--- config.mk ---
export PLATFORM = ihp-sg13g2
export DESIGN_NAME = axis_framer
export DESIGN_NICKNAME = d
export VERILOG_FILES = /design/src/rtl/axis_framer_pkg.sv /design/src/rtl/axis_skid_buf.sv /design/src/rtl/axis_framer.sv
export SDC_FILE = /design/constraint.sdc
export NUM_CORES = 1
export LEC_CHECK = 0
export ABC_AREA = 0
export ABC_CLOCK_PERIOD_IN_PS = 3200
export BUFFER_PORTS_ARGS = -buffer_cell sg13g2_buf_2
export CORE_UTILIZATION = 40
export DETAILED_ROUTE_END_ITERATION = 10
export HOLD_SLACK_MARGIN = 0.05
export PLACE_DENSITY = 0.55
export SYNTH_ARGS = -nofsm -noshare
export SYNTH_HDL_FRONTEND = slang
export SYNTH_SLANG_ARGS = --single-unit
--- constraint.sdc ---
create_clock -name clk -period 3.2 [get_ports clk]
set_input_delay 0.16 -clock clk [delete_from_list [all_inputs] [get_ports clk]]
set_output_delay 0.16 -clock clk [all_outputs]
set_load 0.05 [all_outputs]
--- src/rtl/axis_framer_pkg.sv ---
`default_nettype none
// ============================================================================
//  Module      : axis_framer_pkg
//  Description : Shared types and constants for the AXI-Stream sample framer
//                (framer state encoding, frame counter width).
//  Revision    : 1.0 - initial release
// ============================================================================
package axis_framer_pkg;

    // Framer control states
    typedef enum logic [1:0] {
        IDLE      = 2'd0,
        RUN       = 2'd1,
        STOP_PEND = 2'd2,
        FLUSH     = 2'd3
    } state_t;

    // Width of the completed-frame counter
    localparam int FRAME_COUNT_W = 16;

endpackage : axis_framer_pkg
`default_nettype wire

--- src/rtl/axis_skid_buf.sv ---
`default_nettype none
// ============================================================================
//  Module      : axis_skid_buf
//  Description : Two-entry (main + skid) register slice. One cycle latency,
//                full throughput, in-order. The upstream ready is a pure
//                register output, so there is no path from out_ready to
//                in_ready.
//  Revision    : 1.0 - initial release
// ============================================================================
module axis_skid_buf #(
    parameter int WIDTH = 17
) (
    input  logic             clk,
    input  logic             rst,
    input  logic [WIDTH-1:0] in_data,
    input  logic             in_valid,
    output logic             in_ready,
    output logic [WIDTH-1:0] out_data,
    output logic             out_valid,
    input  logic             out_ready,
    output logic             empty
);

    logic [WIDTH-1:0] main_data;
    logic             main_valid;
    logic [WIDTH-1:0] skid_data;
    logic             skid_valid;

    // Ready only while the skid register is free; a stalled main entry can
    // still absorb exactly one more beat into the skid register.
    assign in_ready  = !skid_valid;
    assign out_data  = main_data;
    assign out_valid = main_valid;
    assign empty     = !main_valid && !skid_valid;

    // Main/skid register update: refill main from skid first to keep order
    always_ff @(posedge clk) begin
        if (rst) begin
            main_data  <= '0;
            main_valid <= 1'b0;
            skid_data  <= '0;
            skid_valid <= 1'b0;
        end else begin
            if (!main_valid || out_ready) begin
                if (skid_valid) begin
                    main_data  <= skid_data;
                    main_valid <= 1'b1;
                    skid_valid <= 1'b0;
                end else if (in_valid && !skid_valid) begin
                    main_data  <= in_data;
                    main_valid <= 1'b1;
                end else begin
                    main_valid <= 1'b0;
                end
            end else if (in_valid && !skid_valid) begin
                // Main is stalled: park the incoming beat, main holds steady
                skid_data  <= in_data;
                skid_valid <= 1'b1;
            end
        end
    end

endmodule : axis_skid_buf
`default_nettype wire

--- src/rtl/axis_framer.sv ---
`default_nettype none
// ============================================================================
//  Module      : axis_framer
//  Description : Cuts a continuous signed sample stream into frames of
//                frame_len beats, tagging the final beat with tlast, and
//                feeds the result through a skid buffer to the peak/RMS core.
//                A run/stop FSM lets a stop request finish the current frame
//                and drain the buffer before going idle.
//                Optional feature macro: AXIS_FRAMER_STATS_EN enables the
//                completed-frame counter; otherwise frame_count is tied to 0.
//  Revision    : 1.0 - initial release
// ============================================================================
module axis_framer
    import axis_framer_pkg::*;
#(
    parameter int DATA_WIDTH = 16,
    parameter int LEN_WIDTH  = 16
) (
    input  logic                     clk,
    input  logic                     rst,
    input  logic [DATA_WIDTH-1:0]    s_tdata,
    input  logic                     s_tvalid,
    output logic                     s_tready,
    output logic [DATA_WIDTH-1:0]    m_tdata,
    output logic                     m_tvalid,
    output logic                     m_tlast,
    input  logic                     m_tready,
    input  logic [LEN_WIDTH-1:0]     frame_len,
    input  logic                     enable,
    output logic [FRAME_COUNT_W-1:0] frame_count
);

    localparam int PAYLOAD_W = DATA_WIDTH + 1;

    state_t               state;
    logic [LEN_WIDTH-1:0] index;
    logic [LEN_WIDTH-1:0] len_q;
    logic [LEN_WIDTH-1:0] len_sel;
    logic [LEN_WIDTH-1:0] last_index;
    logic [LEN_WIDTH-1:0] index_next;
    logic                 beat_last;
    logic                 accept;
    logic                 buf_in_ready;
    logic                 buf_empty;
    logic [PAYLOAD_W-1:0] buf_out;

    // Ready depends only on registers: skid occupancy and FSM state
    assign s_tready = buf_in_ready && (state == RUN || state == STOP_PEND);
    assign accept   = s_tvalid && s_tready;

    // Frame position: first beat of a frame uses the live length, later beats
    // use the latched one; a length of 0 behaves as 1.
    always_comb begin
        len_sel    = (index == '0) ? frame_len : len_q;
        last_index = (len_sel == '0) ? '0 : len_sel - LEN_WIDTH'(1);
        beat_last  = (index == last_index);
        index_next = index;
        if (accept) begin
            index_next = beat_last ? '0 : index + LEN_WIDTH'(1);
        end
    end

    // Beat index and frame length latch
    always_ff @(posedge clk) begin
        if (rst) begin
            index <= '0;
            len_q <= '0;
        end else begin
            if (accept && index == '0) begin
                len_q <= frame_len;
            end
            index <= index_next;
        end
    end

    // Run/stop control: a stop finishes the open frame, then drains the buffer
    always_ff @(posedge clk) begin
        if (rst) begin
            state <= IDLE;
        end else begin
            case (state)
                IDLE: begin
                    if (enable) state <= RUN;
                end
                RUN: begin
                    if (!enable) state <= (index_next == '0) ? FLUSH : STOP_PEND;
                end
                STOP_PEND: begin
                    if (accept && beat_last) state <= FLUSH;
                end
                FLUSH: begin
                    if (buf_empty) state <= IDLE;
                end
                default: state <= IDLE;
            endcase
        end
    end

    // The tlast tag rides alongside the sample in the payload MSB
    axis_skid_buf #(
        .WIDTH (PAYLOAD_W)
    ) u_skid (
        .clk       (clk),
        .rst       (rst),
        .in_data   ({beat_last, s_tdata}),
        .in_valid  (accept),
        .in_ready  (buf_in_ready),
        .out_data  (buf_out),
        .out_valid (m_tvalid),
        .out_ready (m_tready),
        .empty     (buf_empty)
    );

    assign m_tdata = buf_out[DATA_WIDTH-1:0];
    assign m_tlast = buf_out[DATA_WIDTH];

`ifdef AXIS_FRAMER_STATS_EN
    logic [FRAME_COUNT_W-1:0] frame_cnt;

    // Count frames as their last beat leaves; wraps naturally
    always_ff @(posedge clk) begin
        if (rst) begin
            frame_cnt <= '0;
        end else if (m_tvalid && m_tready && m_tlast) begin
            frame_cnt <= frame_cnt + FRAME_COUNT_W'(1);
        end
    end

    assign frame_count = frame_cnt;
`else
    assign frame_count = '0;
`endif

endmodule : axis_framer
`default_nettype wire

--- ihp-sg13g2_excerpts/config.mk ---
# Excerpt of ihp-sg13g2/config.mk
# A value set with ?= is a default, which the design's own settings replace.
export DONT_USE_CELLS += \
sg13g2_lgcp_1 \
sg13g2_sighold \
sg13g2_slgcp_1 \
sg13g2_dfrbp_2
export CORE_MARGIN ?= 17.5
export PLACE_DENSITY ?= 0.65
export MIN_ROUTING_LAYER    ?= Metal2
export MAX_ROUTING_LAYER    ?= Metal5
--- ihp-sg13g2_excerpts/tech.lef ---
# Excerpt of ihp-sg13g2/lef/sg13g2_tech.lef
LAYER Metal2
  TYPE ROUTING ;
  DIRECTION VERTICAL ;
  PITCH 0.48 ;
  WIDTH 0.20 ;
END Metal2
LAYER Metal3
  TYPE ROUTING ;
  DIRECTION HORIZONTAL ;
  PITCH 0.42 ;
  WIDTH 0.20 ;
END Metal3
LAYER Metal4
  TYPE ROUTING ;
  DIRECTION VERTICAL ;
  PITCH 0.48 ;
  WIDTH 0.20 ;
END Metal4
LAYER Metal5
  TYPE ROUTING ;
  DIRECTION HORIZONTAL ;
  PITCH 0.42 ;
  WIDTH 0.20 ;
END Metal5
# Excerpt of ihp-sg13g2/lef/sg13g2_stdcell.lef
SITE CoreSite
  CLASS CORE ;
  SIZE 0.48 BY 3.78 ;
END CoreSite
--- ihp-sg13g2_excerpts/setRC.tcl ---
# Excerpt of ihp-sg13g2/setRC.tcl
# kohm/um and pF/um, for estimates until the routed wires are extracted.
set_layer_rc -layer Metal2 -resistance 2.53519E-03 -capacitance 1.69121E-04
set_layer_rc -layer Metal3 -resistance 1.54329E-03 -capacitance 1.82832E-04
set_layer_rc -layer Metal4 -resistance 6.31424E-04 -capacitance 1.66454E-04
set_layer_rc -layer Metal5 -resistance 6.84051E-04 -capacitance 8.57431E-05
set_wire_rc -signal -resistance 2.07259E-03 -capacitance 1.73072E-04
set_wire_rc -clock -resistance 2.48603E-03 -capacitance 1.44812E-04
--- ihp-sg13g2_excerpts/cells.lib ---
/* Parts of the Liberty data used for synthesis and timing (excerpt, values as in the source). It
   holds, for a selection of cell families, the type with the most total area after synthesis of run
   1. Some cells of the worst setup path after layout of run 1 are included. Some of that path's
   arcs have their delay table, with only the index points near the path's slews and loads. Where
   several tables fit an arc's edges, the slowest sets its delay; tables that set no delay on this
   path are left out. Further tables are examples, with their first few index points only. Other
   cells, attributes and tables are omitted. */
/* ihp-sg13g2/lib/sg13g2_stdcell_typ_1p20V_25C.lib */
library (sg13g2_stdcell_typ_1p20V_25C) {
  delay_model : table_lookup;
  capacitive_load_unit (1,pf);
  leakage_power_unit : "1pW";
  time_unit : "1ns";
  voltage_unit : "1V";
  nom_temperature : 25;
  nom_voltage : 1.2;
  operating_conditions (sg13g2_stdcell_typ_1p20V_25C) {
    process : 1;
    temperature : 25;
    voltage : 1.2;
  }
  power_lut_template (POWER_7x7ds1) {
    variable_1 : input_transition_time;
    variable_2 : total_output_net_capacitance;
  }
  lu_table_template (TIMING_DELAY_7x7ds1) {
    variable_1 : input_net_transition;
    variable_2 : total_output_net_capacitance;
  }
  power_lut_template (passive_POWER_7x1ds1) {
    variable_1 : input_transition_time;
  }
  cell (sg13g2_a21oi_1) {
    area : 9.072;
    cell_leakage_power : 114.477;
    pin (Y) {
      direction : "output";
      function : "!((A1*A2)+B1)";
      max_capacitance : 0.3;
      internal_power () {
        related_pin : "B1";
        rise_power (POWER_7x7ds1) {
          index_1 ("0.0186, 0.0966");
          index_2 ("0.001, 0.0234, 0.039");
          values ( \
            "0.00220478, 0.00264468, 0.0026041", \
            "0.00214634, 0.00240001, 0.00244723" \
          );
        }
      }
    }
    pin (A1) {
      direction : "input";
      capacitance : 0.00301392;
      rise_capacitance : 0.00298592;
      fall_capacitance : 0.00304192;
    }
    pin (A2) {
      direction : "input";
      capacitance : 0.00304949;
      rise_capacitance : 0.00309582;
      fall_capacitance : 0.00300316;
    }
    pin (B1) {
      direction : "input";
      capacitance : 0.00287829;
      rise_capacitance : 0.0029488;
      fall_capacitance : 0.00280779;
    }
  }
  cell (sg13g2_a221oi_1) {
    area : 14.5152;
    pin (Y) {
      direction : "output";
      function : "!((A1*A2)+(B1*B2)+C1)";
      max_capacitance : 0.3;
      timing () {
        related_pin : "C1";
        timing_sense : negative_unate;
        timing_type : combinational;
        when : "(!A1 * !A2 * B1 * !B2)";
        cell_fall (TIMING_DELAY_7x7ds1) {
          index_1 ("0.0186, 0.0966");
          index_2 ("0.001, 0.0234");
          values ( \
            "0.0251661, 0.0766591", \
            "0.0502462, 0.123242" \
          );
        }
      }
    }
    pin (A1) {
      direction : "input";
      capacitance : 0.00296655;
      rise_capacitance : 0.00294125;
      fall_capacitance : 0.00299185;
    }
    pin (A2) {
      direction : "input";
      capacitance : 0.00300247;
      rise_capacitance : 0.00305076;
      fall_capacitance : 0.00295419;
    }
    pin (B1) {
      direction : "input";
      capacitance : 0.00292453;
      rise_capacitance : 0.00291621;
      fall_capacitance : 0.00293285;
    }
    pin (B2) {
      direction : "input";
      capacitance : 0.00302059;
      rise_capacitance : 0.00308525;
      fall_capacitance : 0.00295594;
    }
    pin (C1) {
      direction : "input";
      capacitance : 0.0028559;
      rise_capacitance : 0.00293337;
      fall_capacitance : 0.00277843;
    }
  }
  cell (sg13g2_and3_1) {
    area : 12.7008;
    pin (X) {
      direction : "output";
      function : "(A*B*C)";
      max_capacitance : 0.3;
      timing () {
        related_pin : "B";
        timing_sense : positive_unate;
        timing_type : combinational;
        cell_rise (TIMING_DELAY_7x7ds1) {
          index_1 ("0.0186, 0.0966");
          index_2 ("0.001, 0.0234, 0.039");
          values ( \
            "0.0991048, 0.174572, 0.218677", \
            "0.129781, 0.205969, 0.250111" \
          );
        }
      }
    }
    pin (A) {
      direction : "input";
      capacitance : 0.00253572;
      rise_capacitance : 0.0025286;
      fall_capacitance : 0.00254283;
    }
    pin (B) {
      direction : "input";
      capacitance : 0.00251441;
      rise_capacitance : 0.00255653;
      fall_capacitance : 0.00247229;
    }
    pin (C) {
      direction : "input";
      capacitance : 0.00252248;
      rise_capacitance : 0.00257661;
      fall_capacitance : 0.00246835;
    }
  }
  cell (sg13g2_buf_1) {
    area : 7.2576;
    cell_leakage_power : 110.317;
    pin (X) {
      direction : "output";
      function : "A";
      max_capacitance : 0.3;
    }
    pin (A) {
      direction : "input";
      capacitance : 0.00226339;
      rise_capacitance : 0.00229273;
      fall_capacitance : 0.00223405;
    }
  }
  cell (sg13g2_dfrbpq_1) {
    area : 48.9888;
    cell_leakage_power : 510.516;
    pin (Q) {
      direction : "output";
      function : "IQ";
      max_capacitance : 0.3;
    }
    pin (CLK) {
      direction : "input";
      capacitance : 0.00276968;
      rise_capacitance : 0.00296935;
      fall_capacitance : 0.00253673;
      internal_power () {
        rise_power (passive_POWER_7x1ds1) {
          index_1 ("0.0186, 0.0966");
          values ( \
            "0.0110468, 0.0106605" \
          );
        }
      }
    }
    pin (D) {
      direction : "input";
      capacitance : 0.00141962;
      rise_capacitance : 0.00140953;
      fall_capacitance : 0.00142972;
    }
    pin (RESET_B) {
      direction : "input";
      capacitance : 0.00508666;
      rise_capacitance : 0.00509659;
      fall_capacitance : 0.00507838;
    }
    ff (IQ,IQN) {
      clear : "RESET_B'";
      clocked_on : "CLK";
      next_state : "D";
    }
  }
  cell (sg13g2_nand2_1) {
    area : 7.2576;
    cell_leakage_power : 81.2456;
    pin (Y) {
      direction : "output";
      function : "!(A*B)";
      max_capacitance : 0.3;
    }
    pin (A) {
      direction : "input";
      capacitance : 0.00288593;
      rise_capacitance : 0.00292764;
      fall_capacitance : 0.00284422;
    }
    pin (B) {
      direction : "input";
      capacitance : 0.00297812;
      rise_capacitance : 0.00309603;
      fall_capacitance : 0.0028602;
    }
  }
  cell (sg13g2_nand4_1) {
    area : 10.8864;
    pin (Y) {
      direction : "output";
      function : "!(A*B*C*D)";
      max_capacitance : 0.3;
      timing () {
        related_pin : "B";
        timing_sense : negative_unate;
        timing_type : combinational;
        cell_fall (TIMING_DELAY_7x7ds1) {
          index_1 ("0.0186, 0.0966");
          index_2 ("0.001, 0.0234, 0.039");
          values ( \
            "0.0712232, 0.249198, 0.371532", \
            "0.0971045, 0.281225, 0.404159" \
          );
        }
      }
    }
    pin (A) {
      direction : "input";
      capacitance : 0.00287103;
      rise_capacitance : 0.00290247;
      fall_capacitance : 0.00283958;
    }
    pin (B) {
      direction : "input";
      capacitance : 0.00301034;
      rise_capacitance : 0.00310698;
      fall_capacitance : 0.00291369;
    }
    pin (C) {
      direction : "input";
      capacitance : 0.00302907;
      rise_capacitance : 0.00313842;
      fall_capacitance : 0.00291972;
    }
    pin (D) {
      direction : "input";
      capacitance : 0.00299934;
      rise_capacitance : 0.00312127;
      fall_capacitance : 0.00287742;
    }
  }
  cell (sg13g2_nor2_2) {
    area : 10.8864;
    pin (Y) {
      direction : "output";
      function : "!(A+B)";
      max_capacitance : 0.3;
      timing () {
        related_pin : "B";
        timing_sense : negative_unate;
        timing_type : combinational;
        cell_rise (TIMING_DELAY_7x7ds1) {
          index_1 ("0.3294, 0.6408, 1.263");
          index_2 ("0.0234, 0.039");
          values ( \
            "0.204997, 0.266687", \
            "0.26652, 0.346924", \
            "0.34647, 0.454533" \
          );
        }
      }
    }
    pin (A) {
      direction : "input";
      capacitance : 0.00580332;
      rise_capacitance : 0.0057576;
      fall_capacitance : 0.00584904;
    }
    pin (B) {
      direction : "input";
      capacitance : 0.00560432;
      rise_capacitance : 0.00575112;
      fall_capacitance : 0.00545751;
    }
  }
  cell (sg13g2_o21ai_1) {
    area : 9.072;
    cell_leakage_power : 126.64;
    pin (Y) {
      direction : "output";
      function : "!((A1+A2)*B1)";
      max_capacitance : 0.3;
    }
    pin (A1) {
      direction : "input";
      capacitance : 0.00337155;
      rise_capacitance : 0.00346418;
      fall_capacitance : 0.00327892;
    }
    pin (A2) {
      direction : "input";
      capacitance : 0.0033406;
      rise_capacitance : 0.00352754;
      fall_capacitance : 0.00315366;
    }
    pin (B1) {
      direction : "input";
      capacitance : 0.00320963;
      rise_capacitance : 0.00329962;
      fall_capacitance : 0.00311964;
    }
  }
}
* Word-level counts from Yosys, hierarchy flattened
Cells that the tools add are included.
** Word-level totals
- Output and inout bits :: 35
- Input bits :: 37
- Register bits :: 70
** Operators by class
- Bitwise gates (word level) :: 1
- Add/subtract/negate cells :: 2
- Eq/ne operators :: 8
- Multiplexer cells :: 14
- Reduce and logical (&&, ||, !) cells :: 19
** Operators by type and width (number)
- two-way mux 16 bit :: 4
- logical NOT 16 bit :: 3
- two-way mux 17 bit :: 2
- adder 16 x 1 -> 16 bit (second input constant) :: 1
- equality test 16 bit :: 1
- subtractor 16 x 1 -> 16 bit (second input constant) :: 1
- two-way mux 2 bit :: 4
- one-hot mux 2 bit (4 select lines) :: 1
- logical AND 1 bit :: 6
- inequality test 2 bit (second input constant) :: 3
- equality test 2 bit (second input constant) :: 2
- AND reduction 2 bit :: 2
- AND reduction 4 bit :: 1
- two-way mux 1 bit :: 3
- equality test 2 x 1 -> 1 bit (second input constant) :: 1
- logical NOT 1 bit :: 2
- logical NOT 2 bit :: 1
- logical OR 1 bit :: 2
- inequality test 2 x 1 -> 1 bit (second input constant) :: 1
- nonzero test 2 bit :: 1
- OR reduction 2 bit :: 1
- inverter 1 bit :: 1

* Logic depth before layout (Yosys ltp)
Gate-level depths: netlist of run 1.
- Word-level depth :: 11
- Gate-level depth with buffers :: 13
- Mapped depth without buffers :: 9

* Cells and area by module
Synthesis of run 1 repeated with hierarchy kept, for this count alone.
** Unflattened totals
- Cells, all modules :: 628
- Area total of the unflattened synthesis :: 9369.4 um^2
** Modules (own cells, without submodules)
- axis_framer :: times used 1, area each 6034.5 um^2, seq. area each 1665.6 um^2, cells each 442
- axis_skid_buf :: times used 1, area each 3334.9 um^2, seq. area each 1763.6 um^2, cells each 186

* Worst setup path after synthesis of run 1
No wires, ideal clock.
- Kind :: reg2reg
- Start point :: register len_q[0]
- End point :: register index[0]
- Period minus slack after synthesis :: 2.023 ns
- Arrival time :: 1.897 ns
- Stages on the path, launching flop included :: 14
- Path buffers :: 4
- Slack :: 1.177 ns
- Path through :: dfrbpq_1 buf_4 or4_1 buf_2 or3_1 buf_1 nor4_1 a221oi_1 xnor2_1 and4_1 nand4_1 nor4_2 buf_8 nor3_1
** On the way
- Longest elaborated chain between the ends :: 6
** Ends and longest elaborated chain
- start: declaration :: RTL line axis_framer.sv:37 : logic [LEN_WIDTH-1:0] len_q;
- start signal: assignment :: RTL line axis_framer.sv:70 : len_q <= frame_len;
- two-way mux 16 bit (*) :: RTL line axis_framer.sv:54 : len_sel = (index == '0) ? frame_len : len_q;
- subtractor 16 x 1 -> 16 bit / logical NOT 16 bit (equally long branches) :: RTL line axis_framer.sv:55 : last_index = (len_sel == '0) ? '0 : len_sel - LEN_WIDTH'(1);
- two-way mux 16 bit (*) :: RTL line axis_framer.sv:55
- equality test 16 bit (*) :: RTL line axis_framer.sv:56 : beat_last = (index == last_index);
- two-way mux 16 bit (*) :: RTL line axis_framer.sv:59 : index_next = beat_last ? '0 : index + LEN_WIDTH'(1);
- two-way mux 16 bit (*) :: RTL line axis_framer.sv:58 : if (accept) begin
- end signal: assignment :: RTL line axis_framer.sv:72 : index <= index_next;
- end: declaration :: RTL line axis_framer.sv:36 : logic [LEN_WIDTH-1:0] index;
Mark *: on every way between the ends. The rest lies on a longest branch, timed or not.
A chain may end at the register's enable or synchronous reset.

* Final worst setup path of run 1
- Start point :: register index[11]
- End point :: register index[6]
** On the way
- Longest elaborated chain between the ends :: 7
** Ends and longest elaborated chain (RTL line)
- logical NOT 16 bit :: axis_framer.sv:54
- two-way mux 16 bit :: axis_framer.sv:54
- subtractor 16 x 1 -> 16 bit / logical NOT 16 bit (equally long branches) :: axis_framer.sv:55
- two-way mux 16 bit :: axis_framer.sv:55
- equality test 16 bit (*) :: axis_framer.sv:56
- two-way mux 16 bit (*) :: axis_framer.sv:59
- two-way mux 16 bit (*) :: axis_framer.sv:58
Marks and branches as above.

* The excerpt's cells in the synthesized netlist of run 1
** Instances and area
- dfrbpq_1 :: number 70, area of all instances 3429.2 um^2
- a21oi_1 :: number 62, area of all instances 562.5 um^2
- nand2_1 :: number 77, area of all instances 558.8 um^2
- o21ai_1 :: number 59, area of all instances 535.2 um^2
- buf_1 :: number 50, area of all instances 362.9 um^2
- a221oi_1 :: number 9, area of all instances 130.6 um^2
- and3_1 :: number 8, area of all instances 101.6 um^2
- nand4_1 :: number 7, area of all instances 76.2 um^2
- nor2_2 :: number 1, area of all instances 10.9 um^2
- other types (27) :: number 263, area of all instances 2755.9 um^2
- all cells :: number 606, area of all instances 8523.9 um^2

* Slew, load and delay along the final worst setup path of run 1
With extracted wires. A load is pins plus wire; the timer also models wire resistance, so a delay can differ from the table's value at that load.
** Launch
- Kind :: reg2reg
- Launch clock arrival :: 0.3035 ns
** Arc by arc
- dfrbpq_1 :: arc CLK -> Q, edge in and out rise -> fall, input wire delay 0.0000 ns, slew at the input 0.0273 ns, output load 0.0275 pF, cell delay 0.2221 ns, output arrival 0.5256 ns
- nor4_1 :: arc A -> Y, edge in and out fall -> rise, input wire delay 0.0005 ns, slew at the input 0.0899 ns, output load 0.0095 pF, cell delay 0.2408 ns, output arrival 0.7668 ns
- nand3_1 :: arc B -> Y, edge in and out rise -> fall, input wire delay 0.0001 ns, slew at the input 0.2150 ns, output load 0.0381 pF, cell delay 0.3597 ns, output arrival 1.1267 ns
- nor2_2 :: arc B -> Y, edge in and out fall -> rise, input wire delay 0.0008 ns, slew at the input 0.3364 ns, output load 0.0376 pF, cell delay 0.2627 ns, output arrival 1.3901 ns
- buf_1 :: arc A -> X, edge in and out rise -> rise, input wire delay 0.0004 ns, slew at the input 0.2216 ns, output load 0.0440 pF, cell delay 0.2375 ns, output arrival 1.6280 ns
- buf_1 :: arc A -> X, edge in and out rise -> rise, input wire delay 0.0003 ns, slew at the input 0.1846 ns, output load 0.0114 pF, cell delay 0.1370 ns, output arrival 1.7654 ns
- and3_1 :: arc B -> X, edge in and out rise -> rise, input wire delay 0.0000 ns, slew at the input 0.0587 ns, output load 0.0042 pF, cell delay 0.1256 ns, output arrival 1.8910 ns
- a221oi_1 :: arc C1 -> Y, edge in and out rise -> fall, input wire delay 0.0000 ns, slew at the input 0.0374 ns, output load 0.0045 pF, cell delay 0.0400 ns, output arrival 1.9310 ns
- o21ai_1 :: arc A2 -> Y, edge in and out fall -> rise, input wire delay 0.0000 ns, slew at the input 0.0866 ns, output load 0.0054 pF, cell delay 0.1161 ns, output arrival 2.0471 ns
- nand4_1 :: arc B -> Y, edge in and out rise -> fall, input wire delay 0.0000 ns, slew at the input 0.0952 ns, output load 0.0120 pF, cell delay 0.1869 ns, output arrival 2.2341 ns
- nor4_2 :: arc D -> Y, edge in and out fall -> rise, input wire delay 0.0002 ns, slew at the input 0.1707 ns, output load 0.0264 pF, cell delay 0.2630 ns, output arrival 2.4973 ns
- buf_1 :: arc A -> X, edge in and out rise -> rise, input wire delay 0.0006 ns, slew at the input 0.2808 ns, output load 0.0264 pF, cell delay 0.2008 ns, output arrival 2.6987 ns
- nor4_1 :: arc B -> Y, edge in and out rise -> fall, input wire delay 0.0002 ns, slew at the input 0.1150 ns, output load 0.0028 pF, cell delay 0.0735 ns, output arrival 2.7723 ns
** End of the path
- Arrival time :: 2.7724 ns
- Required time :: 3.3713 ns
- Slack :: 0.5989 ns

==> run summary, run 1 <==
RUN STATUS
----------------------------------------------------------------------------------------
Result of the run ......................................................... complete, but fails checks
Violated checks ........................................................... fanout limit

GLOBAL ROUTE
----------------------------------------------------------------------------------------
Overflow left after global routing ........................................            0
Global-route wire length before repair ....................................     30100 um
Initial antenna violation count ...........................................            0
Largest net degree at the start of global routing .........................           17
Via count of the first global-routing pass ................................         4575
Overall Global Routing Usage ..............................................        7.94%

LOGIC SYNTHESIS
----------------------------------------------------------------------------------------
Most frequent cell after synthesis ........................................ sg13g2_nand2_1
Cell area after technology mapping ........................................    8520 um^2
Count of different cell masters after synthesis ...........................           36
Sequential share of the synthesized area ..................................        40.2%
Synthesis-stage register bit count ........................................           70
Most common flop cell mapped by yosys ..................................... sg13g2_dfrbpq_1
Cell type contributing the most total cell area after synthesis ........... sg13g2_dfrbpq_1
Cell types with the largest area share after synthesis .................... sg13g2_dfrbpq_1 (40%), sg13g2_a21oi_1 (6.6%), sg13g2_nand2_1 (6.6%)
Most frequent cells after synthesis ....................................... sg13g2_nand2_1 (77), sg13g2_dfrbpq_1 (70), sg13g2_a21oi_1 (62)
Gate count of the mapped netlist ..........................................          606
Share of Yosys cell area claimed by the top area cell type ................        40.2%
Total of warnings raised by yosys .........................................            1
Mean instance size in the synthesized netlist .............................    14.1 um^2

SETUP PATH
----------------------------------------------------------------------------------------
Largest delay contributor family on the critical path ..................... simple AND/OR/NAND/NOR gates
CP cell instances ......................................................... nor4_1 -> nand3_1 -> nor2_2 -> buf_1 -> buf_1 -> and3_1 -> a221oi_1 -> o21ai_1 -> nand4_1 -> nor4_2 -> buf_1 -> nor4_1
CP Data Arrival Time ......................................................      2.77 ns
Cell repeated most along the worst path ................................... sg13g2_buf_1
Critical Path Sink Type ...................................................    flip-flop
Maximum fanout encountered on the critical timing path ....................            8
Standard cell with the maximum stage delay on the critical path ........... sg13g2_nand3_1
WP buf/inv ................................................................            3
Critical path's largest stage delay .......................................      0.36 ns
Required arrival time at the worst endpoint ...............................      3.37 ns
CP Class .................................................................. flip-flop to flip-flop
Startpoint Class ..........................................................    flip-flop

POWER
----------------------------------------------------------------------------------------
Leakage power .............................................................     0.693 uW
Peak supply drop ..........................................................      3.84 mV
Power per cell area .......................................................  271 nW/um^2

STA
----------------------------------------------------------------------------------------
Fin Hold WS ...............................................................    0.0618 ns
Measured slew at the worst slew-check pin .................................     0.437 ns
Fmax ......................................................................    0.384 GHz
Fin. Hold Viols ...........................................................            0
Worst-case headroom to the max-slew limit .................................        82.6%
Count of endpoints failing setup in the final report ......................            0
Portion of the clock cycle consumed by the worst path in the final layout .        81.3%
Final critical delay including setup and external delays ..................      2.60 ns
Pins over their fanout limit ..............................................            1
Sum of negative setup slack ...............................................         0 ns
Pins over their slew limit ................................................            0
RSZ-0062 raised after global routing ......................................           no
Maximum clock skew at final layout ........................................    0.0107 ns

MIN PATH
----------------------------------------------------------------------------------------
Worst hold path type ...................................................... primary input to flip-flop

FLOORPLANNING
----------------------------------------------------------------------------------------
Die X .....................................................................       181 um
Die outline height ........................................................       181 um
Starting density of the core ..............................................        40.8%
Core region area ..........................................................   20900 um^2
Number of top-level pins ..................................................           72
Area of the die ...........................................................   32800 um^2
Number of core rows .......................................................           38
Tap Count .................................................................            0

DRT
----------------------------------------------------------------------------------------
Routed length on Metal2 ...................................................     10300 um
DRC Markers ...............................................................            0
DRC violation total after the first TritonRoute iteration .................          290
Final Routed Wirelength ...................................................     18600 um
Via count .................................................................         4522
DR WL Metal3 ..............................................................      7650 um
Routed via count divided by cell count ....................................         5.88
Total Metal4 wirelength after detailed routing ............................       658 um
Antenna Nets Post-Route ...................................................            0
Mean routed wirelength per cell ...........................................      24.2 um
Number of detailed-route iterations in the first pass .....................            5

CLOCK NETWORK
----------------------------------------------------------------------------------------
Sink count of the clock tree ..............................................           70
Max Root-Sink Buffers .....................................................            2
Hold buffers post-CTS .....................................................           21
TritonCTS clock tree ......................................................         done
Total setup buffers inserted after CTS ....................................            0
Post-CTS sizing ...........................................................            0
Inserted Clock Buffers ....................................................           17
CTS HTree Levels ..........................................................            4
Clock transition at the registers of the reported paths ...................      0.03 ns
Skew-Pair Late Insertion Delay ............................................      0.30 ns
Clock tree root buffer cell ............................................... sg13g2_buf_8

PLACEMENT
----------------------------------------------------------------------------------------
Total of buffers placed on input and output ports .........................           55
Final weighted congestion in routability-driven placement .................        0.515
DPL Wire Length ...........................................................     14900 um

RUN
----------------------------------------------------------------------------------------
Number of max-cap violations ..............................................            0

FINAL LAYOUT
----------------------------------------------------------------------------------------
Filler Cell Count .........................................................         1275
NumNets Final .............................................................          798
Share of post-route cells with drive strength above 1 .....................        10.1%
ANT cells .................................................................            0
Layout Area Growth over Synthesis .........................................        23.5%

## report_power, final
| part | switching, uW | total, uW | internal [uW] |
|---|---|---|---|
| registers | 29.5 | 1280 | 1250 |
| clock network | 320 | 1080 | 757 |
| logic | 306 | 490 | 184 |
| total | 655 | 2850 | 2190 |
## kinds of logic (layout without fill, tap and decap cells)
| kind of cell | Yosys count | in the layout | share of synthesized area [%] |
|---|---|---|---|
| compound gates | 147 | 147 | 16.9 |
| xor+xnor | 26 | 26 | 4.43 |
| buf+inv | 86 | 165 | 8.09 |
| flops | 70 | 70 | 40.2 |
| mux | 10 | 10 | 2.36 |
| other cells | 2 | 86 | 0.170 |
| simple gates | 265 | 265 | 27.9 |
## cell type report
type                            instances  area (um^2)  area share, %
Clock buffer                           17          749           7.12
Timing Repair Buffer                  120         1180           11.2
Tie cell                               86          624           5.93
Clock inverter                         10         54.4          0.517
Multi-Input combinational cell        448         4390           41.7
Inverter                               18         98.0          0.931
Sequential cell                        70         3430           32.6
## final timing paths
| check | cells after the start | slack (ns) | to | startpoint |
|---|---|---|---|---|
| worst min register to register | 2 | 0.29 | u_skid.skid_data[16]$_SDFFE_PP0P_ | u_skid.skid_data[16]$_SDFFE_PP0P_ |
| worst max register to register | 12 | 0.60 | index[6]$_SDFF_PP0_ | index[11]$_SDFF_PP0_ |
| worst min-delay path | 3 | 0.06 | len_q[4]$_SDFFE_PP0P_ | frame_len[4] |
| worst max-delay path | 12 | 0.60 | index[6]$_SDFF_PP0_ | index[11]$_SDFF_PP0_ |
## through the flow
stage                     cells  cell area [um^2]  worst slack (ns)  power (uW)  util, %
after floorplan             690              9130              1.18        1650        -
after global placement      719              9350             0.660        1760     44.7
after detailed placement    719              9350             0.594        1760     44.7
after CTS                   767             10500             0.572        2870     50.2
after global routing        769             10500             0.182        2970     50.4
final                       769             10500             0.599        2850     50.4
## flip-flops by register name, summed over array words and instances (netlist names)
register / count
len_q: 16
u_skid.skid_data: 17
u_skid.skid_valid: 1
u_skid.out_data: 17
index: 16
state: 2
u_skid.out_valid: 1
## placed cells by master, fill, tap and decap left out, drive strengths merged
cell type,n
nor4,20
inv,28
nand3,20
xnor2,20
or3,5
dlygate4sd3,23
nor3,32
mux2,9
nand3b,3
dfrbpq,70
and2,6
a22oi,5
a21oi,63
or4,4
and4,3
nand4,7
and3,8
buf,114
nor2b,19
or2,5
tielo,16
nand2,77
mux4,1
nor2,43
a21o,11
a221oi,9
o21ai,59
tiehi,70
nand2b,13
xor2,6
## routing by layer
metal   up-vias  GRT usage (%)  part of all wire [%]
Metal2     2040           21.4                    55
Metal5        -              0                  0.14
Metal4        6         0.0137                   3.5
Metal1     2367              -                     -
Metal3      109           11.5                    41
## worst min-delay path: stages
cell and delay [ns]:
sg13g2_buf_2 0.07, sg13g2_nand2_1 0.03, sg13g2_a21oi_1 0.05
Power figures use the tool's default switching activity.
==> inputs of run 2 (changes only) <==
--- a/config.mk
+++ b/config.mk
@@ -6,12 +6,12 @@
 export NUM_CORES = 1
 export LEC_CHECK = 0
 export ABC_AREA = 0
-export ABC_CLOCK_PERIOD_IN_PS = 3200
+export ABC_CLOCK_PERIOD_IN_PS = 2250
 export BUFFER_PORTS_ARGS = -buffer_cell sg13g2_buf_2
 export CORE_UTILIZATION = 40
 export DETAILED_ROUTE_END_ITERATION = 10
 export HOLD_SLACK_MARGIN = 0.05
-export PLACE_DENSITY = 0.55
+export PLACE_DENSITY = 0.58
 export SYNTH_ARGS = -nofsm -noshare
 export SYNTH_HDL_FRONTEND = slang
 export SYNTH_SLANG_ARGS = --single-unit
==> constraint.sdc (replaced) <==
create_clock -name clk -period 2.25 [get_ports clk]
set_input_delay 0.1125 -clock clk [delete_from_list [all_inputs] [get_ports clk]]
set_output_delay 0.1125 -clock clk [all_outputs]
set_load 0.05 [all_outputs]
==> run summary, run 2 (synthesis gave the netlist of run 1 again) <==
FLOORPLANNING
----------------------------------------------------------------------------------------
Number of top-level pins ..................................................           72
Number of core rows .......................................................           38
Area of the die ...........................................................   32800 um^2
Core region area ..........................................................   20900 um^2
Tap Count .................................................................            0
Starting density of the core ..............................................        40.8%
Die outline height ........................................................       181 um
Die X .....................................................................       181 um

FINAL LAYOUT
----------------------------------------------------------------------------------------
NumNets Final .............................................................          849
Commonest non-fill, non-tap cell in the layout ............................ sg13g2_nand2_1
Layout Area Growth over Synthesis .........................................        29.8%
ANT cells .................................................................            0
Commonest cells after routing, fill and taps aside ........................ sg13g2_nand2_1 (76), sg13g2_buf_1 (71), sg13g2_dfrbpq_1 (70), sg13g2_tiehi (70), sg13g2_buf_2 (66)
Non-filler cells in the finished layout ...................................          820
Share of post-route cells with drive strength above 1 .....................        11.6%
Non-Filler Cell Area, Final ...............................................   11100 um^2

DRT
----------------------------------------------------------------------------------------
Antenna Nets Post-Route ...................................................            0
Via count .................................................................         4692
Routed via count divided by cell count ....................................         5.72
Mean routed wirelength per cell ...........................................      22.8 um
Number of detailed-route iterations in the first pass .....................            4
DRC Markers ...............................................................            0
Final Routed Wirelength ...................................................     18700 um
DRC violation total after the first TritonRoute iteration .................          239

GLOBAL ROUTE
----------------------------------------------------------------------------------------
Via count of the first global-routing pass ................................         4907
Largest net degree at the start of global routing .........................           17
Overflow left after global routing ........................................            0
Initial antenna violation count ...........................................            0
Global-route wire length before repair ....................................     30400 um
Overall Global Routing Usage ..............................................        7.82%

CLOCK NETWORK
----------------------------------------------------------------------------------------
Inserted Clock Buffers ....................................................           17
TritonCTS clock tree ......................................................         done
Clock tree root buffer cell ............................................... sg13g2_buf_8
Max Root-Sink Buffers .....................................................            2
Clock transition at the registers of the reported paths ...................      0.03 ns
Sink count of the clock tree ..............................................           70
Skew-Pair Late Insertion Delay ............................................      0.29 ns
CTS HTree Levels ..........................................................            4

POWER
----------------------------------------------------------------------------------------
Power per cell area .......................................................  371 nW/um^2
Leakage power .............................................................     0.670 uW
Peak supply drop ..........................................................      7.20 mV

SETUP PATH
----------------------------------------------------------------------------------------
Startpoint Class .......................................................... primary input
Critical Path Start ....................................................... frame_len[0]
Maximum fanout encountered on the critical timing path ....................            7
CP Data Arrival Time ......................................................      2.33 ns
Required arrival time at the worst endpoint ...............................      2.40 ns
Start of the worst register-to-register path .............................. len_q[1]$_SDFFE_PP0P_
Critical Path Sink Type ...................................................    flip-flop
CP Class .................................................................. primary input to flip-flop

STA
----------------------------------------------------------------------------------------
Count of endpoints failing setup in the final report ......................            0
Fin. Hold Viols ...........................................................            0
Final critical delay including setup and external delays ..................      2.18 ns
Fin Hold WS ...............................................................    0.0656 ns
Pins over their slew limit ................................................            0
Pins over their fanout limit ..............................................            1
Maximum clock skew at final layout ........................................   0.00500 ns
Measured slew at the worst slew-check pin .................................     0.311 ns
Portion of the clock cycle consumed by the worst path in the final layout .        97.0%
Sum of negative setup slack ...............................................         0 ns
Worst-case headroom to the max-slew limit .................................        87.6%
Fmax ......................................................................    0.458 GHz

RUN
----------------------------------------------------------------------------------------
Number of max-cap violations ..............................................            0

PLACEMENT
----------------------------------------------------------------------------------------
Placed standard-cell area .................................................    9610 um^2
Final weighted congestion in routability-driven placement .................        0.526
Total of buffers placed on input and output ports .........................           55
Number of placed instances with taps included .............................          754
DPL Wire Length ...........................................................     14800 um

MIN PATH
----------------------------------------------------------------------------------------
Worst hold path type ...................................................... primary input to flip-flop
Beginning of the worst hold path .......................................... frame_len[1]

RUN STATUS
----------------------------------------------------------------------------------------
Result of the run ......................................................... complete, but fails checks
Violated checks ........................................................... fanout limit

==> run 2: changes by cell type in the layout (fill, tap and decap cells not counted), sizes merged <==
| cell | change |
|---|---|
| dlygate4sd3 | +10 |
| buf | +41 |
==> run 2: path summary, 6_finish.rpt <==
| check | to | slack (ns) | cells past startpoint |
|---|---|---|---|
| worst max-delay path | u_skid.skid_data[16]$_SDFFE_PP0P_ | 0.07 | 13 |
| worst max register to register | u_skid.skid_data[16]$_SDFFE_PP0P_ | 0.10 | 10 |
| worst min-delay path | len_q[1]$_SDFFE_PP0P_ | 0.07 | 3 |
| worst min register to register | u_skid.skid_data[6]$_SDFFE_PP0P_ | 0.30 | 2 |
==> run 2: worst max-delay path: stages <==
cell,delay [ns]
sg13g2_dlygate4sd3_1,0.37
sg13g2_buf_2,0.12
sg13g2_nor4_2,0.21
sg13g2_nand4_1,0.16
sg13g2_buf_2,0.13
sg13g2_nor4_2,0.15
sg13g2_a21o_1,0.13
sg13g2_a22oi_1,0.11
sg13g2_nor4_2,0.18
sg13g2_nand4_1,0.20
sg13g2_buf_1,0.11
sg13g2_or4_1,0.23
sg13g2_o21ai_1,0.12
==> run 2: layer usage <==
layer	wire length [um]	track usage, %	share of wire (%)
Metal3	8160	12.1	44
Metal5	13	0	0.070
Metal4	704	0.205	3.8
Metal2	9780	19.8	52
==> run 2: cell type report <==
type,instances,area (um^2)
multi-input combinational,448,4440
clock buffer,17,749
timing repair buffer,171,1670
sequential,70,3430
fill,1238,9830
clock inverter,10,54.4
tie,86,624
inverter,18,98.0
==> run 2: timing repair <==
action / 4_1_cts / 5_1_grt
resized for setup: 0 / 12
hold buffers: 33 / 0
hold endpoints to repair: 34 / 0
setup buffers: 0 / 6
endpoints found under the setup margin: 0 / 19
==> run 2: report_power, final <==
group	internal [uW]	switching [uW]
Clock	1080	449
Combinational	299	464
Sequential	1780	33.4
==> run 2: stage by stage <==
stage          setup WS (ns)  utilization (%)  total power [uW]
3_5_place_dp          0.0693             46.0              2540
3_3_place_gp           0.142             46.0              2530
2_1_floorplan          0.227                -              2350
4_1_cts               0.0602             52.4              4110
5_1_grt              -0.0139             52.9              4260
6_report              0.0677             52.9              4100
==> inputs of run 3 (changes only) <==
--- a/config.mk
+++ b/config.mk
@@ -8,10 +8,10 @@
 export ABC_AREA = 0
 export ABC_CLOCK_PERIOD_IN_PS = 2250
 export BUFFER_PORTS_ARGS = -buffer_cell sg13g2_buf_2
+export CORE_ASPECT_RATIO = 1.4
 export CORE_UTILIZATION = 40
 export DETAILED_ROUTE_END_ITERATION = 10
 export HOLD_SLACK_MARGIN = 0.05
-export PLACE_DENSITY = 0.58
 export SYNTH_ARGS = -nofsm -noshare
 export SYNTH_HDL_FRONTEND = slang
 export SYNTH_SLANG_ARGS = --single-unit
==> run summary, run 3 (synthesis gave the netlist of run 1 again) <==
FLOORPLANNING
----------------------------------------------------------------------------------------
Core region area ..........................................................   20900 um^2
Starting density of the core ..............................................        40.8%
Die X .....................................................................       158 um
Tap Count .................................................................            0
Area of the die ...........................................................   32900 um^2
Die outline height ........................................................       208 um
Number of top-level pins ..................................................           72
Number of core rows .......................................................           45

STA
----------------------------------------------------------------------------------------
Measured slew at the worst slew-check pin .................................     0.293 ns
Fin. Hold Viols ...........................................................            0
Maximum clock skew at final layout ........................................    0.0129 ns
Final critical delay including setup and external delays ..................      2.18 ns
Pins over their slew limit ................................................            0
Count of endpoints failing setup in the final report ......................            0
Worst-case headroom to the max-slew limit .................................        88.3%
Portion of the clock cycle consumed by the worst path in the final layout .        97.0%
Fmax ......................................................................    0.458 GHz
Pins over their fanout limit ..............................................            1
Sum of negative setup slack ...............................................         0 ns

PLACEMENT
----------------------------------------------------------------------------------------
Total of buffers placed on input and output ports .........................           55
Final weighted congestion in routability-driven placement .................        0.564
DPL Wire Length ...........................................................     16100 um
Placed standard-cell area .................................................    9620 um^2

MIN PATH
----------------------------------------------------------------------------------------
Hold Path Stages ..........................................................            3
Worst hold path type ...................................................... primary input to flip-flop

SETUP PATH
----------------------------------------------------------------------------------------
Critical Path Sink Type ...................................................    flip-flop
CP Class .................................................................. primary input to flip-flop
Startpoint Class .......................................................... primary input
Standard cell with the maximum stage delay on the critical path ........... sg13g2_dlygate4sd3_1
Maximum fanout encountered on the critical timing path ....................            4
Depth of the most critical reg-to-reg path ................................           10
Critical path's largest stage delay .......................................      0.36 ns
CP Data Arrival Time ......................................................      2.35 ns
Cell repeated most along the worst path ................................... sg13g2_nor4_2
Required arrival time at the worst endpoint ...............................      2.42 ns
CP cell instances ......................................................... dlygate4sd3_1 -> buf_2 -> nor4_2 -> nand4_1 -> nor4_2 -> a21o_1 -> a22oi_1 -> nor4_2 -> nand4_1 -> buf_1 -> or4_1 -> o21ai_1

DRT
----------------------------------------------------------------------------------------
Number of detailed-route iterations in the first pass .....................            5
Final Routed Wirelength ...................................................     20200 um
Mean routed wirelength per cell ...........................................      24.5 um
DRC violation total after the first TritonRoute iteration .................          491
DRC Markers ...............................................................            0
Routed via count divided by cell count ....................................         6.02
Antenna Nets Post-Route ...................................................            0
Via count .................................................................         4965

GLOBAL ROUTE
----------------------------------------------------------------------------------------
Global-route wire length before repair ....................................     32300 um
Largest net degree at the start of global routing .........................           17
Overflow left after global routing ........................................            0
Overall Global Routing Usage ..............................................        8.65%
Initial antenna violation count ...........................................            0
Via count of the first global-routing pass ................................         4812

CLOCK NETWORK
----------------------------------------------------------------------------------------
TritonCTS clock tree ......................................................         done
Sink count of the clock tree ..............................................           70
Inserted Clock Buffers ....................................................           17
Skew-Pair Late Insertion Delay ............................................      0.30 ns
Clock transition at the registers of the reported paths ...................      0.03 ns
Max Root-Sink Buffers .....................................................            2
CTS HTree Levels ..........................................................            4
Clock tree root buffer cell ............................................... sg13g2_buf_8

FINAL LAYOUT
----------------------------------------------------------------------------------------
Share of post-route cells with drive strength above 1 .....................        12.0%
ANT cells .................................................................            0
Commonest non-fill, non-tap cell in the layout ............................ sg13g2_buf_1
NumNets Final .............................................................          854
Layout Area Growth over Synthesis .........................................        31.1%
Commonest cells after routing, fill and taps aside ........................ sg13g2_buf_1 (76), sg13g2_nand2_1 (75), sg13g2_dfrbpq_1 (70), sg13g2_tiehi (70), sg13g2_a21oi_1 (62)
Non-Filler Cell Area, Final ...............................................   11200 um^2

POWER
----------------------------------------------------------------------------------------
Overall power .............................................................      4130 uW
Leakage power .............................................................     0.667 uW
Peak supply drop ..........................................................      4.68 mV
Power per cell area .......................................................  370 nW/um^2

RUN
----------------------------------------------------------------------------------------
Number of max-cap violations ..............................................            0

RUN STATUS
----------------------------------------------------------------------------------------
Violated checks ........................................................... fanout limit
Result of the run ......................................................... complete, but fails checks

-- run 3: changes by cell type in the layout (fill, tap and decap cells not counted), sizes merged --
| cell | delta |
|---|---|
| dlygate4sd3 | +3 |
| buf | +2 |
-- run 3: power by group --
part	internal, uW	switching (uW)
logic	304	478
registers	1780	36.0
clock network	1080	459
-- run 3: through the flow --
step / worst slack [ns] / instances / hold slack (ns) / util, %
after CTS: 0.0544 / 817 / 0.0823 / 52.7
after floorplan: 0.227 / 690 / 0.218 / -
final: 0.0685 / 825 / 0.0962 / 53.5
after detailed placement: 0.0180 / 754 / 0.291 / 46.0
after global routing: -0.00389 / 825 / 0.108 / 53.5
after global placement: 0.0650 / 754 / 0.280 / 46.0
-- run 3: cell type report --
class	count	area [um^2]
Inverter	18	98.0
Timing Repair Buffer	176	1750
Clock inverter	10	54.4
Sequential cell	70	3430
Tie cell	86	624
Clock buffer	17	749
Fill cell	1211	9730
Multi-Input combinational cell	448	4470
-- run 3: repair_timing --
action | in CTS | in global routing
endpoints found under the hold margin | 34 | 0
cloned | 0 | 0
pin swaps | 0 | 7
resized for setup | 1 | 15
setup buffers | 0 | 8
hold buffers | 36 | 0
endpoints found under the setup margin | 1 | 17
-- run 3: path summary, 6_finish.rpt --
path,slack (ns),to,from
min reg2reg,0.30,u_skid.skid_data[9]$_SDFFE_PP0P_,u_skid.skid_data[9]$_SDFFE_PP0P_
max reg2reg,0.14,u_skid.out_data[16]$_SDFFE_PP0P_,len_q[4]$_SDFFE_PP0P_
min,0.1,u_skid.skid_valid$_SDFFE_PP0P_,m_tready
max,0.07,u_skid.out_data[16]$_SDFFE_PP0P_,frame_len[3]
-- run 3: metal layers --
metal	wire length (um)	global-route usage [%]	share of wire [%]
Metal3	7490	11.4	37
Metal5	28	0	0.14
Metal2	11000	24.2	55
Metal4	1680	0.395	8.3
-- run 3: critical path: cells and delay by family --
family | cells | cell delay, ns
AND/OR/NAND/NOR | 6 | 1.29
AO/OA/AOI/OAI | 3 | 0.35
buffers and inverters | 3 | 0.58
